===== config.mk =====
export PLATFORM = ihp-sg13g2
export DESIGN_NAME = adder6_seq_accum
export DESIGN_NICKNAME = d
export VERILOG_FILES = /design/src/rtl/mac_pkg.sv /design/src/rtl/adder_6bit.sv /design/src/rtl/adder6_seq_accum.sv
export SDC_FILE = /design/constraint.sdc
export NUM_CORES = 1
export LEC_CHECK = 0
export BUFFER_PORTS_ARGS = -buffer_cell sg13g2_buf_2
export CORE_MARGIN = 20
export CORE_UTILIZATION = 43
export CTS_BUF_LIST = sg13g2_buf_8 sg13g2_buf_16
export DETAILED_ROUTE_END_ITERATION = 7
export GPL_TIMING_DRIVEN = 0
export PLACE_DENSITY = 0.64
export SETUP_SLACK_MARGIN = 0.15
export SLEW_MARGIN = 20
export SYNTH_ARGS = -nofsm -noshare
export SYNTH_HDL_FRONTEND = slang
export SYNTH_SLANG_ARGS = --single-unit

===== constraint.sdc =====
create_clock -name clk -period 4.65 [get_ports clk]
set_clock_uncertainty 0.05 [all_clocks]
set_input_delay 0.465 -clock clk [delete_from_list [all_inputs] [get_ports clk]]
set_output_delay 0.465 -clock clk [all_outputs]
set_load 0.01 [all_outputs]

===== src/rtl/mac_pkg.sv =====
// Shared definitions for the MAC back end: chunk width, sequencer states
// and a helper sizing the chunk index.
package mac_pkg;

    localparam int CHUNK_W = 6;

    typedef enum logic [1:0] {
        IDLE = 2'd0,
        RUN  = 2'd1,
        DONE = 2'd2
    } state_e;

    function automatic int idx_w(input int nchunk);
        int w;
        w = 1;
        while ((1 << w) < nchunk) w++;
        return w;
    endfunction

endpackage


===== src/rtl/adder_6bit.sv =====
// 6-bit carry-select adder slice: low half ripples, high half is
// precomputed for both carry values and selected by the low carry.
module adder_6bit
    import mac_pkg::*;
(
    input  logic [CHUNK_W-1:0] a,
    input  logic [CHUNK_W-1:0] b,
    input  logic               cin,
    output logic [CHUNK_W-1:0] s,
    output logic               co
);

    localparam int HALF = CHUNK_W / 2;

    logic [HALF:0] lo;
    logic [HALF:0] hi0;
    logic [HALF:0] hi1;
    logic [HALF:0] hi;

    always_comb begin
        lo  = {1'b0, a[HALF-1:0]} + {1'b0, b[HALF-1:0]}
            + {{HALF{1'b0}}, cin};
        hi0 = {1'b0, a[CHUNK_W-1:HALF]} + {1'b0, b[CHUNK_W-1:HALF]};
        hi1 = {1'b0, a[CHUNK_W-1:HALF]} + {1'b0, b[CHUNK_W-1:HALF]}
            + {{HALF{1'b0}}, 1'b1};
        hi  = lo[HALF] ? hi1 : hi0;
        s   = {hi[HALF-1:0], lo[HALF-1:0]};
        co  = hi[HALF];
    end

endmodule


===== src/rtl/adder6_seq_accum.sv =====
// Wide adder/accumulator that reuses one 6-bit slice across all chunks,
// one chunk per cycle, with the inter-chunk carry held in a register.
module adder6_seq_accum
    import mac_pkg::*;
#(
    parameter int WIDTH = 24
) (
    input  logic             clk,
    input  logic             rst,
    input  logic             in_valid,
    output logic             in_ready,
    input  logic [WIDTH-1:0] op_a,
    input  logic [WIDTH-1:0] op_b,
    input  logic             acc_en,
    input  logic             clr_acc,
    output logic             out_valid,
    input  logic             out_ready,
    output logic [WIDTH-1:0] sum,
    output logic             cout,
    output logic             busy
);

    localparam int NCHUNK = WIDTH / CHUNK_W;
    localparam int IDX_W  = idx_w(NCHUNK);

    if ((WIDTH % CHUNK_W) != 0 || WIDTH < CHUNK_W) begin : g_bad_width
        $error("adder6_seq_accum: WIDTH must be a non-zero multiple of 6");
    end

    state_e             state_q, state_d;
    logic [IDX_W-1:0]   idx_q, idx_d;
    logic               carry_q, carry_d;
    logic               mode_q, mode_d;
    logic [WIDTH-1:0]   a_q, a_d;
    logic [WIDTH-1:0]   b_q, b_d;
    logic [WIDTH-1:0]   res_q, res_d;
    logic [WIDTH-1:0]   acc_q, acc_d;
    logic [WIDTH-1:0]   sum_q, sum_d;
    logic               cout_q, cout_d;

    logic [CHUNK_W-1:0] a_chunk;
    logic [CHUNK_W-1:0] b_chunk;
    logic [CHUNK_W-1:0] s_chunk;
    logic               s_co;
    logic [WIDTH-1:0]   res_ins;
    logic               last;

    adder_6bit u_slice (
        .a   (a_chunk),
        .b   (b_chunk),
        .cin (carry_q),
        .s   (s_chunk),
        .co  (s_co)
    );

    always_comb begin
        a_chunk = '0;
        b_chunk = '0;
        res_ins = res_q;
        for (int i = 0; i < NCHUNK; i++) begin
            if (idx_q == IDX_W'(i)) begin
                a_chunk = a_q[i*CHUNK_W +: CHUNK_W];
                b_chunk = b_q[i*CHUNK_W +: CHUNK_W];
                res_ins[i*CHUNK_W +: CHUNK_W] = s_chunk;
            end
        end
        last = (idx_q == IDX_W'(NCHUNK - 1));
    end

    always_comb begin
        state_d = state_q;
        idx_d   = idx_q;
        carry_d = carry_q;
        mode_d  = mode_q;
        a_d     = a_q;
        b_d     = b_q;
        res_d   = res_q;
        acc_d   = acc_q;
        sum_d   = sum_q;
        cout_d  = cout_q;
        unique case (state_q)
            IDLE: begin
                if (clr_acc) acc_d = '0;
                if (in_valid) begin
                    // A clear alongside an accumulate makes B zero.
                    a_d     = op_a;
                    b_d     = acc_en ? (clr_acc ? '0 : acc_q) : op_b;
                    mode_d  = acc_en;
                    idx_d   = '0;
                    carry_d = 1'b0;
                    state_d = RUN;
                end
            end
            RUN: begin
                res_d   = res_ins;
                carry_d = s_co;
                idx_d   = idx_q + 1'b1;
                if (last) begin
                    idx_d   = '0;
                    cout_d  = s_co;
                    sum_d   = res_ins;
                    state_d = DONE;
                    if (mode_q) acc_d = res_ins;
                end
            end
            DONE: begin
                if (out_ready) state_d = IDLE;
            end
            default: state_d = IDLE;
        endcase
    end

    always_ff @(posedge clk) begin
        if (rst) begin
            state_q <= IDLE;
            idx_q   <= '0;
            carry_q <= 1'b0;
            mode_q  <= 1'b0;
            a_q     <= '0;
            b_q     <= '0;
            res_q   <= '0;
            acc_q   <= '0;
            sum_q   <= '0;
            cout_q  <= 1'b0;
        end else begin
            state_q <= state_d;
            idx_q   <= idx_d;
            carry_q <= carry_d;
            mode_q  <= mode_d;
            a_q     <= a_d;
            b_q     <= b_d;
            res_q   <= res_d;
            acc_q   <= acc_d;
            sum_q   <= sum_d;
            cout_q  <= cout_d;
        end
    end

    assign in_ready  = (state_q == IDLE);
    assign out_valid = (state_q == DONE);
    assign busy      = (state_q == RUN) || (state_q == DONE);
    assign sum       = sum_q;
    assign cout      = cout_q;

endmodule

* Word-level counts from Yosys, hierarchy flattened
Index checks and enable logic that the tools add are counted.
** Storage, ports and cells
- Register bits after elaboration :: 127
- Word-level logic and storage cells :: 60
- Output and inout bits :: 28
- Input bits :: 54
** Cells by class
- Add/subtract/negate cells :: 5
- Reduce and logical (&&, ||, !) cells :: 9
- Muxes and demuxes :: 27
- Equal/unequal tests :: 9
** Operators with widths (number)
- 24-bit 2-to-1 mux :: 4
- 6-bit 2-to-1 mux :: 12
- 24-bit case mux with 2 select lines :: 1
- 2-bit 2-to-1 mux :: 5
- 3-bit by 3-bit adder with 4-bit output :: 2
- 2-bit equality test (second input constant) :: 3
- 2-bit != test (second input constant) :: 3
- 2-bit case mux with 3 select lines :: 1
- 2-bit AND reduction :: 3
- 3-bit AND reduction :: 2
- 4-bit by 1-bit adder with 4-bit output :: 1
- 4-bit by 1-bit adder with 4-bit output (second input constant) :: 1
- 2-bit by 1-bit equality test with 1-bit output (second input constant) :: 2
- 2-bit zero test :: 2
- 4-bit 2-to-1 mux :: 1
- 2-bit case mux with 2 select lines :: 1
- 2-bit by 1-bit adder with 2-bit output (second input constant) :: 1
- 2-bit by 1-bit != test with 1-bit output (second input constant) :: 1
- 1-bit case mux with 2 select lines :: 1
- 2-bit nonzero test :: 1
- 1-bit logical OR :: 1
- 1-bit 2-to-1 mux :: 1

* Logic depth before layout (Yosys ltp)
Gate-level depths: netlist (run 1).
- Depth in word-level cells :: 12
- Depth in mapped cells :: 10

* Modules after synthesis
Synthesis (run 1) repeated with hierarchy kept, for this count alone.
** Second synthesis, totals
- Cell total of the unflattened synthesis :: 682
- Area total of the unflattened synthesis :: 11256.4 sq um
** Modules (own cells, without submodules)
- adder6_seq_accum :: times used 1, seq. area each 5927.6 sq um, cells an instance 637, area each 10777.4 sq um
- adder_6bit :: times used 1, seq. area each 0.0 sq um, cells an instance 45, area each 479.0 sq um

* Worst setup path after synthesis (run 1)
No wires, ideal clock.
- Kind :: reg2reg
- From :: reg idx_q[0]
- To :: reg acc_q[15]
- Path slack :: 3.118 ns
- Arrival :: 1.344 ns
- Required time :: 4.461 ns
- Path buffers :: 3
- Stages on the path, launching flop included :: 10
- Period minus slack after synthesis :: 1.532 ns
- Setup time :: 0.139 ns
- Cells stage by stage :: dfrbpq_1 -> buf_16 -> buf_16 -> mux4_1 -> or2_2 -> and3_1 -> a221oi_1 -> buf_2 -> nand3_1 -> a221oi_1
** On the way
- Word-level cells in the longest chain between the ends :: 12
- Elaborated cells on any way between the ends :: 23
- Classes of those cells :: add/sub: 4; eq/ne: 4; mux: 13; reduce/logical: 2
** RTL lines
- from (decl) :: RTL line adder6_seq_accum.sv:31 : logic [IDX_W-1:0] idx_q, idx_d;
- from (signal assigned) :: RTL line adder6_seq_accum.sv:127 : idx_q <= idx_d;
- 2-bit zero test :: RTL line adder6_seq_accum.sv:61 : if (idx_q == IDX_W'(i)) begin
- 6-bit 2-to-1 mux (4 in a row) :: RTL line adder6_seq_accum.sv:61
- 3-bit by 3-bit adder with 4-bit output, on equally long branches :: RTL line adder_6bit.sv:23, adder_6bit.sv:24, adder_6bit.sv:21
- 4-bit by 1-bit adder with 4-bit output, on equally long branches :: RTL line adder_6bit.sv:25, adder_6bit.sv:22
- 4-bit 2-to-1 mux :: RTL line adder_6bit.sv:26 : hi = lo[HALF] ? hi1 : hi0;
- 6-bit 2-to-1 mux :: RTL line adder6_seq_accum.sv:61
- 24-bit 2-to-1 mux :: RTL line adder6_seq_accum.sv:103 : if (mode_q) acc_d = res_ins;
- 24-bit 2-to-1 mux :: RTL line adder6_seq_accum.sv:98 : if (last) begin
- 24-bit case mux with 2 select lines :: RTL line adder6_seq_accum.sv:81 : unique case (state_q)
- to (signal assigned) :: RTL line adder6_seq_accum.sv:122 : acc_q <= '0;
- to (signal assigned) :: RTL line adder6_seq_accum.sv:133 : acc_q <= acc_d;
- to (decl) :: RTL line adder6_seq_accum.sv:37 : logic [WIDTH-1:0] acc_q, acc_d;
Parallel ways exist; a longest one is shown, timed or not. The select of a mux whose other input is x is not followed.
A chain may end at the register's enable or synchronous reset.

* Worst setup path in the final report (run 1)
- From :: reg idx_q[0]
- To :: reg acc_q[21]
Same word-level chain as after synthesis.

==> impl_metrics.tcl, run 1 <==
set metrics [dict create \
    drt_iter0_drc 370 \
    final_max_slew_viol_count 0 \
    postCtsSetupBuffers 0 \
    ctsResizeCount 0 \
    crit_chain "buf_16 > buf_16 > buf_1 > buf_2 > buf_1 > nand2_1 > nor4_1 > buf_2 > buf_1 > nand3_1 > a21oi_1" \
    synth-simple-area-share_pct 22.3 \
    regArea_sq_mm 0.00593 \
    die_area_sq_mm 0.0413 \
    end_kind "flip-flop" \
    hold_violations 0 \
    io_buffers 78 \
    setup_viol 0 \
    synth_xor_area_share_pct 1.14 \
    start_util_pct 44.4 \
    synth_seq_cells 121 \
    synth.avg_cell_area_sq_um 16.4 \
    r2r_slack_ns 2.29 \
    synthFlopType "dfrbpq_1" \
    seq_area_frac_synth_pct 51.7 \
    hpwl_um 21800 \
    fin_nets 1044 \
    root_buffer "buf_8" \
    global_route.usage.metal3_pct 14.3 \
    ys_types 32 \
    drv_fanout 1 \
    fmax_ghz 0.424 \
    synth_comb_area_leader "simple AND/OR/NAND/NOR gates" \
    clkSinkCount 121 \
    finalCriticalPeriod_ns 2.36 \
    total_leakage_power_nw 757 \
    holdPathStages 3 \
    placement_rows 42 \
    io_pins 82 \
    num_vias 5777 \
    violations "fanout limit" \
    clkLatencyLatePin_ns 0.37 \
    drt-pass1-iter-count 4 \
    status "complete, but fails checks" \
    cp_slowest_stage_delay_ns 0.35 \
    grtUsagemetal2_pct 22.8 \
    pwr_density_cell_mw_per_mm2 207 \
    clockBufferDepth 3 \
    synth_top_area_share_pct 51.7 \
    crit_type "reg -> reg" \
    finalPower_w 0.00308 \
    critical_path.startpoint_type "flip-flop" \
    cts_buffers 49 \
    fp.dieH_um 203 \
    worst_pin_slew_ns 0.465 \
    drive_above_1_share_pct 14.7 \
    max_cap_viol_count 0 \
    hold_class "in -> reg" \
    synth.mux.area_fraction_pct 3.99 \
    grt_pass1_wl_um 42000 \
    rr_worst_depth 11 \
    cts_tree "built" \
    grt_busiest_layer "Metal2" \
    grt_pass1_vias 5972 \
    grt_setup_unrepaired "false" \
    core-area_sq_mm 0.0258 \
    synthesis.area_sq_mm 0.0115 \
    grtUsageTotal_pct 9.04 \
    cpMaxStageDelayCell "buf_1" \
    gr-usage-metal4_pct 0 \
    yosysMostFrequentCell "nand2_1" \
    clk_pin_slew_ns 0.02 \
    post-route-period-util_pct 50.7 \
    gp_congestion 0.517 \
    yosys-top-cells-count "nand2_1, dfrbpq_1, a21oi_1, nor2_1, buf_1" \
    antenna_found_initial 0 \
    n_tap_cell 0 \
    multi_input_area_sq_mm 0.00491 \
    grt_max_degree 17 \
    worstPathArrival_ns 2.54 \
    post-route-drc-count 0 \
    holdPathEnd "a_q[1]" \
    die_x_um 203 \
    ir_drop_mv 4.26 \
    reg2reg_to "acc_q[21]" \
    fin_setup_tns_ns 0 \
    antenna_cells 0 \
    yosysTopAreaCell "dfrbpq_1" \
    synthTopCellsByArea "dfrbpq_1, a21oi_1, nand2_1" \
    area_delta_synth_final_pct 29.9 \
    ys_warn_count 1 \
    timing.hold.ws_ns 0.218 \
    crit_top_cell "buf_1" \
    cp_data_required_time_ns 4.84 \
    fillers 1475 \
    wl_per_cell_um 27.9 \
    min_from "op_a[1]" \
    synthCells 699 \
    grt-ovfl-total 0 \
    vias_per_cell 5.81 \
    relSlewSlack_pct 81.5 \
    synth_compound_area_share_pct 15.4 \
    cp_max_fo 8 \
    hold_buffers 0 \
    htree_levels 5 \
    ant_nets 0 \
    reg2reg_from "idx_q[0]" \
    wirelength_um 27800 \
]
flip-flops by register name, summed over array words and instances (netlist names):
name	count
a_q	24
acc_q	24
b_q	24
carry_q	1
cout	1
idx_q	2
mode_q	1
res_q	18
state_q	2
sum	24
critical path, delay by kind of cell, from the launching register on:
kind	cells	cell delay, ns
buffers and inverters	7	1.25
AND/OR/NAND/NOR	3	0.61
flip-flops	1	0.21
AO/OA/AOI/OAI	1	0.10
cell families (layout without fill, tap and decap cells):
| kind of cell | after synthesis | in the layout |
|---|---|---|
| flip-flops | 121 | 121 |
| XOR/XNOR | 9 | 9 |
| other | 1 | 121 |
| AO/OA/AOI/OAI | 179 | 179 |
| multiplexers | 12 | 12 |
| AND/OR/NAND/NOR | 305 | 305 |
| buffers and inverters | 72 | 248 |
layout by cell type (no fill, tap or decap), types with 25 or more instances in the layout:
cell and count:
nor2_1 64, nand2b_1 28, tiehi 121, dfrbpq_1 121, nand2_1 128, buf_2 90
buf_1 96, nand3b_1 25, a21oi_1 120, buf_8 33
metal layers:
metal	up-vias	routed length, um
Metal5	-	0
Metal4	0	946
Metal3	147	12200
Metal2	2611	14600
Metal1	3019	-
report_power, final:
| group | switching, W | internal, W |
|---|---|---|
| logic | 0.000117 | 0.0000742 |
| clock network | 0.000408 | 0.00102 |
| registers | 0.0000111 | 0.00144 |
| total | 0.000536 | 0.00254 |
worst max-delay path by stage:
stage	depth (start not counted)	to	from	slack (ns)
2_1_floorplan	9	acc_q[15]	idx_q[0]	3.12
3_3_place_gp	9	carry_q	idx_q[0]	2.82
5_1_grt	11	acc_q[21]	idx_q[0]	2.11
4_1_cts	11	acc_q[21]	idx_q[0]	2.30
3_5_place_dp	11	acc_q[21]	idx_q[0]	2.31
6_report	11	acc_q[21]	idx_q[0]	2.29
metrics by stage:
step / cells / worst slack [ns] / util [%] / instance area, sq um
6_report: 995 / 2.29 / 57.6 / 14900
5_1_grt: 995 / 2.11 / 57.6 / 14900
4_1_cts: 995 / 2.30 / 57.6 / 14900
3_5_place_dp: 939 / 2.31 / 51.7 / 13300
3_3_place_gp: 897 / 2.82 / 50.5 / 13000
2_1_floorplan: 819 / 3.12 / - / 12300
layout make-up:
type | instances | area share [%]
Tie cell | 121 | 5.90
Clock inverter | 7 | 0.256
Multi-Input combinational cell | 505 | 33.0
Sequential cell | 121 | 39.8
Clock buffer | 49 | 10.1
Inverter | 3 | 0.110
Buffer | 69 | 4.07
Timing Repair Buffer | 120 | 6.80
No activity file was read; power rests on OpenSTA's default activity.
==> run 2, diff against run 1 <==
- clock period: 4.65 -> 2.17 ns (I/O delays scaled with it)
==> impl_metrics.tcl, run 2 (synthesized netlist as in run 1, its figures left out) <==
set metrics [dict create \
    timing.hold.ws_ns 0.0675 \
    dr_wl_metal3_um 12200 \
    fin_util_pct 59.6 \
    setup_viol 0 \
    min_from "op_b[11]" \
    wl_per_cell_um 27.3 \
    worstPathArrival_ns 2.12 \
    rr_worst_depth 11 \
    grt_setup_unrepaired "false" \
    start_util_pct 44.4 \
    total_leakage_power_nw 740 \
    cp_max_fo 8 \
    finalPower_w 0.00663 \
    grt_pass1_vias 6092 \
    hold_violations 0 \
    crit_start "idx_q[0]" \
    r2r_slack_ns 0.24 \
    ir_drop_mv 9.03 \
    finalCriticalPeriod_ns 1.93 \
    grt-ovfl-total 0 \
    placement_rows 42 \
    pwr_density_cell_mw_per_mm2 431 \
    grt_max_degree 17 \
    antenna_found_initial 0 \
    dr_wl_metal4_um 1010 \
    worst_pin_slew_ns 0.422 \
    crit_type "reg -> reg" \
    drv_fanout 1 \
    grtUsageTotal_pct 9.09 \
    drt-pass1-iter-count 4 \
    reg2reg_to "cout" \
    grt_pass1_wl_um 42500 \
    vias_per_cell 5.74 \
    root_buffer "buf_8" \
    hold_class "in -> reg" \
    io_pins 82 \
    n_tap_cell 0 \
    clkSinkCount 121 \
    fin_setup_tns_ns 0 \
    reg2reg_from "idx_q[0]" \
    wl_metal2_um 14800 \
    fmax_ghz 0.517 \
    clk_pin_slew_ns 0.02 \
    antenna_cells 0 \
    fp.dieH_um 203 \
    post-route-drc-count 0 \
    max_cap_viol_count 0 \
    status "complete, but fails checks" \
    cts_buffers 49 \
    num_vias 5888 \
    die_area_sq_mm 0.0413 \
    wirelength_um 28000 \
    clockBufferDepth 3 \
    end_kind "flip-flop" \
    ant_nets 0 \
    fin_nets 1075 \
    hpwl_um 21800 \
    die_x_um 203 \
    area_delta_synth_final_pct 34.3 \
    final_max_slew_viol_count 0 \
    relSlewSlack_pct 83.2 \
    post-route-period-util_pct 89.1 \
    final_common_cell "nand2_1" \
    gp_congestion 0.517 \
    highest_layer "Metal5" \
    core-area_sq_mm 0.0258 \
    cp_data_required_time_ns 2.35 \
    drive_above_1_share_pct 15.5 \
    holdPathEnd "b_q[11]" \
    cts_tree "built" \
    drt_iter0_drc 370 \
    critical_path.startpoint_type "flip-flop" \
    violations "fanout limit" \
    final_cell_mix "nand2_1, dfrbpq_1, tiehi, a21oi_1, buf_2" \
    htree_levels 5 \
    holdPathStages 5 \
    io_buffers 78 \
    clkLatencyLatePin_ns 0.37 \
]
run 2: metrics by stage:
stage / cells / worst slack, ns / instance area, sq um
final: 1026 / 0.237 / 15400
after global routing: 1026 / 0.164 / 15400
after CTS: 1020 / 0.163 / 15300
after detailed placement: 939 / -0.175 / 13300
after global placement: 897 / 0.345 / 13000
after floorplan: 819 / 0.638 / 12300
run 2: how the worst max path moves through the flow:
stage / to / slack (ns) / depth (start not counted)
floorplan: acc_q[15] / 0.64 / 9
global placement: carry_q / 0.34 / 9
detailed placement: acc_q[21] / -0.17 / 11
CTS: acc_q[2] / 0.16 / 12
global route: cout / 0.16 / 11
finish: cout / 0.24 / 11
run 2: report_power, final:
group | internal, W | switching [W] | total, W
registers | 0.00310 | 0.0000238 | 0.00312
logic | 0.000186 | 0.000255 | 0.000442
clock network | 0.00219 | 0.000875 | 0.00307
total | 0.00547 | 0.00115 | 0.00663
run 2: timing repair:
action / in CTS / in global routing
setup endpoints to repair: 65 / 39
setup buffers: 0 / 6
pin swaps: 0 / 4
hold buffers: 25 / 0
endpoints found under the hold margin: 25 / 0
resized for setup: 4 / 7
run 2: worst max-delay path, stage by stage, from the launching register on:
cell and delay [ns]:
dfrbpq_1 0.21, buf_16 0.10, buf_16 0.07, buf_4 0.16, mux4_1 0.25, a21o_1 0.16, nand3_1 0.20, o21ai_1 0.08
buf_2 0.13, nand4_1 0.19, buf_1 0.13, a21oi_1 0.08
run 2: final cells by class:
| class | instances | area, sq um |
|---|---|---|
| fillers | 1423 | 10400 |
| flip-flops and latches | 121 | 5930 |
| multi-input cells | 505 | 4930 |
| clock buffers | 49 | 1500 |
| repair buffers | 151 | 1490 |
| tie cells | 121 | 878 |
| plain buffers | 69 | 606 |
| clock inverters | 7 | 38.1 |
| inverters | 3 | 16.3 |
run 2: layer usage:
layer / track usage, % / vias up
Metal5: 0 / -
Metal3: 14.2 / 140
Metal4: 0 / 4
Metal2: 23.2 / 2666
Metal1: - / 3078
==> run 3, diff against run 2 <==
- clock period: 2.17 -> 1.8 ns (I/O delays scaled with it)
==> impl_metrics.tcl, run 3 (synthesized netlist as in run 1, its figures left out) <==
set metrics [dict create \
    final_common_cell "nand2_1" \
    switching_power_w 0.00141 \
    final_max_slew_viol_count 0 \
    gp_congestion 0.517 \
    worstPathArrival_ns 1.92 \
    cp_max_fo 8 \
    clkSinkCount 121 \
    violations "fanout limit" \
    cp_data_required_time_ns 1.97 \
    r2r_slack_ns 0.05 \
    fin_setup_tns_ns 0 \
    antenna_cells 0 \
    grt-ovfl-total 0 \
    worst_pin_slew_ns 0.342 \
    p_seq_share_pct 46.7 \
    core-area_sq_mm 0.0258 \
    total_leakage_power_nw 720 \
    setup_viol 0 \
    switching_share_pct 17.5 \
    antenna_found_initial 0 \
    area_delta_synth_final_pct 39.2 \
    hold_class "in -> reg" \
    critical_path.startpoint_type "flip-flop" \
    wl_per_cell_um 27.0 \
    drv_fanout 1 \
    drt-pass1-iter-count 5 \
    pre_cts_ws_ns -0.545 \
    wirelength_um 28600 \
    ir_drop_mv 13.0 \
    grt_setup_unrepaired "true" \
    finalPower_w 0.00806 \
    dp.cells 939 \
    vias_per_cell 5.68 \
    ant_nets 0 \
    die_area_sq_mm 0.0413 \
    max_cap_viol_count 0 \
    drive_above_1_share_pct 18.7 \
    grt_max_degree 17 \
    fmax_ghz 0.571 \
    post-route-drc-count 0 \
    layout_setup_ws_ns 0.0499 \
    clkPwrFrac_pct 45.9 \
    cts_buffers 49 \
    p_comb_share_pct 7.4 \
    pwr_density_cell_mw_per_mm2 505 \
    drt_iter0_drc 400 \
    grt_pass1_vias 6220 \
    clk_pin_slew_ns 0.03 \
    fp.dieH_um 203 \
    hpwl_um 21800 \
    relSlewSlack_pct 86.4 \
    io_buffers 78 \
    htree_levels 5 \
    rr_worst_depth 10 \
    holdPathStages 5 \
    grt_pass1_wl_um 43100 \
    fillers 1373 \
    hold_violations 0 \
    num_vias 6019 \
    intPower_w 0.00665 \
    n_tap_cell 0 \
    status "complete, but fails checks" \
    finalCriticalPeriod_ns 1.75 \
    clockBufferDepth 3 \
    post-route-period-util_pct 97.2 \
    clkLatencyLatePin_ns 0.37 \
    io_pins 82 \
    fin_util_pct 61.8 \
    grtUsageTotal_pct 9.20 \
    final_cell_mix "nand2_1, tiehi, dfrbpq_1, a21oi_1, buf_2" \
    start_util_pct 44.4 \
    crit_type "reg -> reg" \
    root_buffer "buf_8" \
    end_kind "flip-flop" \
    stdcell_count 1059 \
    cts_tree "built" \
    fin_nets 1108 \
    placement_rows 42 \
    die_x_um 203 \
]
==> run 3: cell count changes in the layout (fill, tap and decap cells not counted), sizes merged <==
| cell | previous run | this run |
|---|---|---|
| buf | 244 | 277 |
==> run 3: path summary, 6_finish.rpt <==
kind             from         to
min reg2reg   sum[17]    sum[17]
max          idx_q[0]  acc_q[15]
min           op_b[4]     b_q[4]
max reg2reg  idx_q[0]  acc_q[15]
==> run 3: repair_timing <==
| item | 4_1_cts | 5_1_grt |
|---|---|---|
| gates resized for setup | 28 | 41 |
| pin swaps | 26 | 24 |
| setup buffers | 28 | 11 |
| hold buffers | 25 | 0 |
| endpoints found under the hold margin | 25 | 0 |
| endpoints found under the setup margin | 70 | 80 |
==> run 3: worst max-delay path: stages, from the launching register on <==
cell	delay [ns]
dfrbpq_2	0.19
buf_16	0.08
buf_16	0.07
buf_16	0.08
mux4_1	0.26
a21o_1	0.15
nand3_1	0.15
a22oi_1	0.11
buf_4	0.15
nand3_1	0.11
a221oi_1	0.19
==> run 3: final cells by class <==
cell class	instances	area, sq um	share of cell area, %
plain buffers	69	700	4.39
clock buffers	49	1500	9.42
clock inverters	7	38.1	0.239
inverters	3	16.3	0.102
multi-input cells	505	4990	31.2
flip-flops and latches	121	5930	37.2
tie cells	121	878	5.50
repair buffers	184	1910	11.9
==> run 3: metrics by stage <==
stage	cell area (sq um)	hold WS (ns)
floorplan	12300	0.223
global placement	13000	0.236
detailed placement	13300	0.241
CTS	15700	0.00230
global route	16000	0.0121
finish	16000	0.0238
==> run 3: layer usage <==
layer   routed length, um  GRT usage [%]  part of all wire (%)  up-vias
Metal1                  -              -                     -     3141
Metal2              15200           23.5                    53     2713
Metal3              12300           14.3                    43      163
Metal4               1060              0                   3.7        2
Metal5                  2              0                0.0070        -
==> run 3: power groups by stage <==
stage / Clock, W / Combinational, W / Sequential [W]
2_1_floorplan: 0 / 0.000314 / 0.00378
3_3_place_gp: 0 / 0.000450 / 0.00379
3_5_place_dp: 0 / 0.000481 / 0.00379
4_1_cts: 0.00372 / 0.000553 / 0.00376
5_1_grt: 0.00387 / 0.000646 / 0.00377
6_report: 0.00370 / 0.000596 / 0.00376
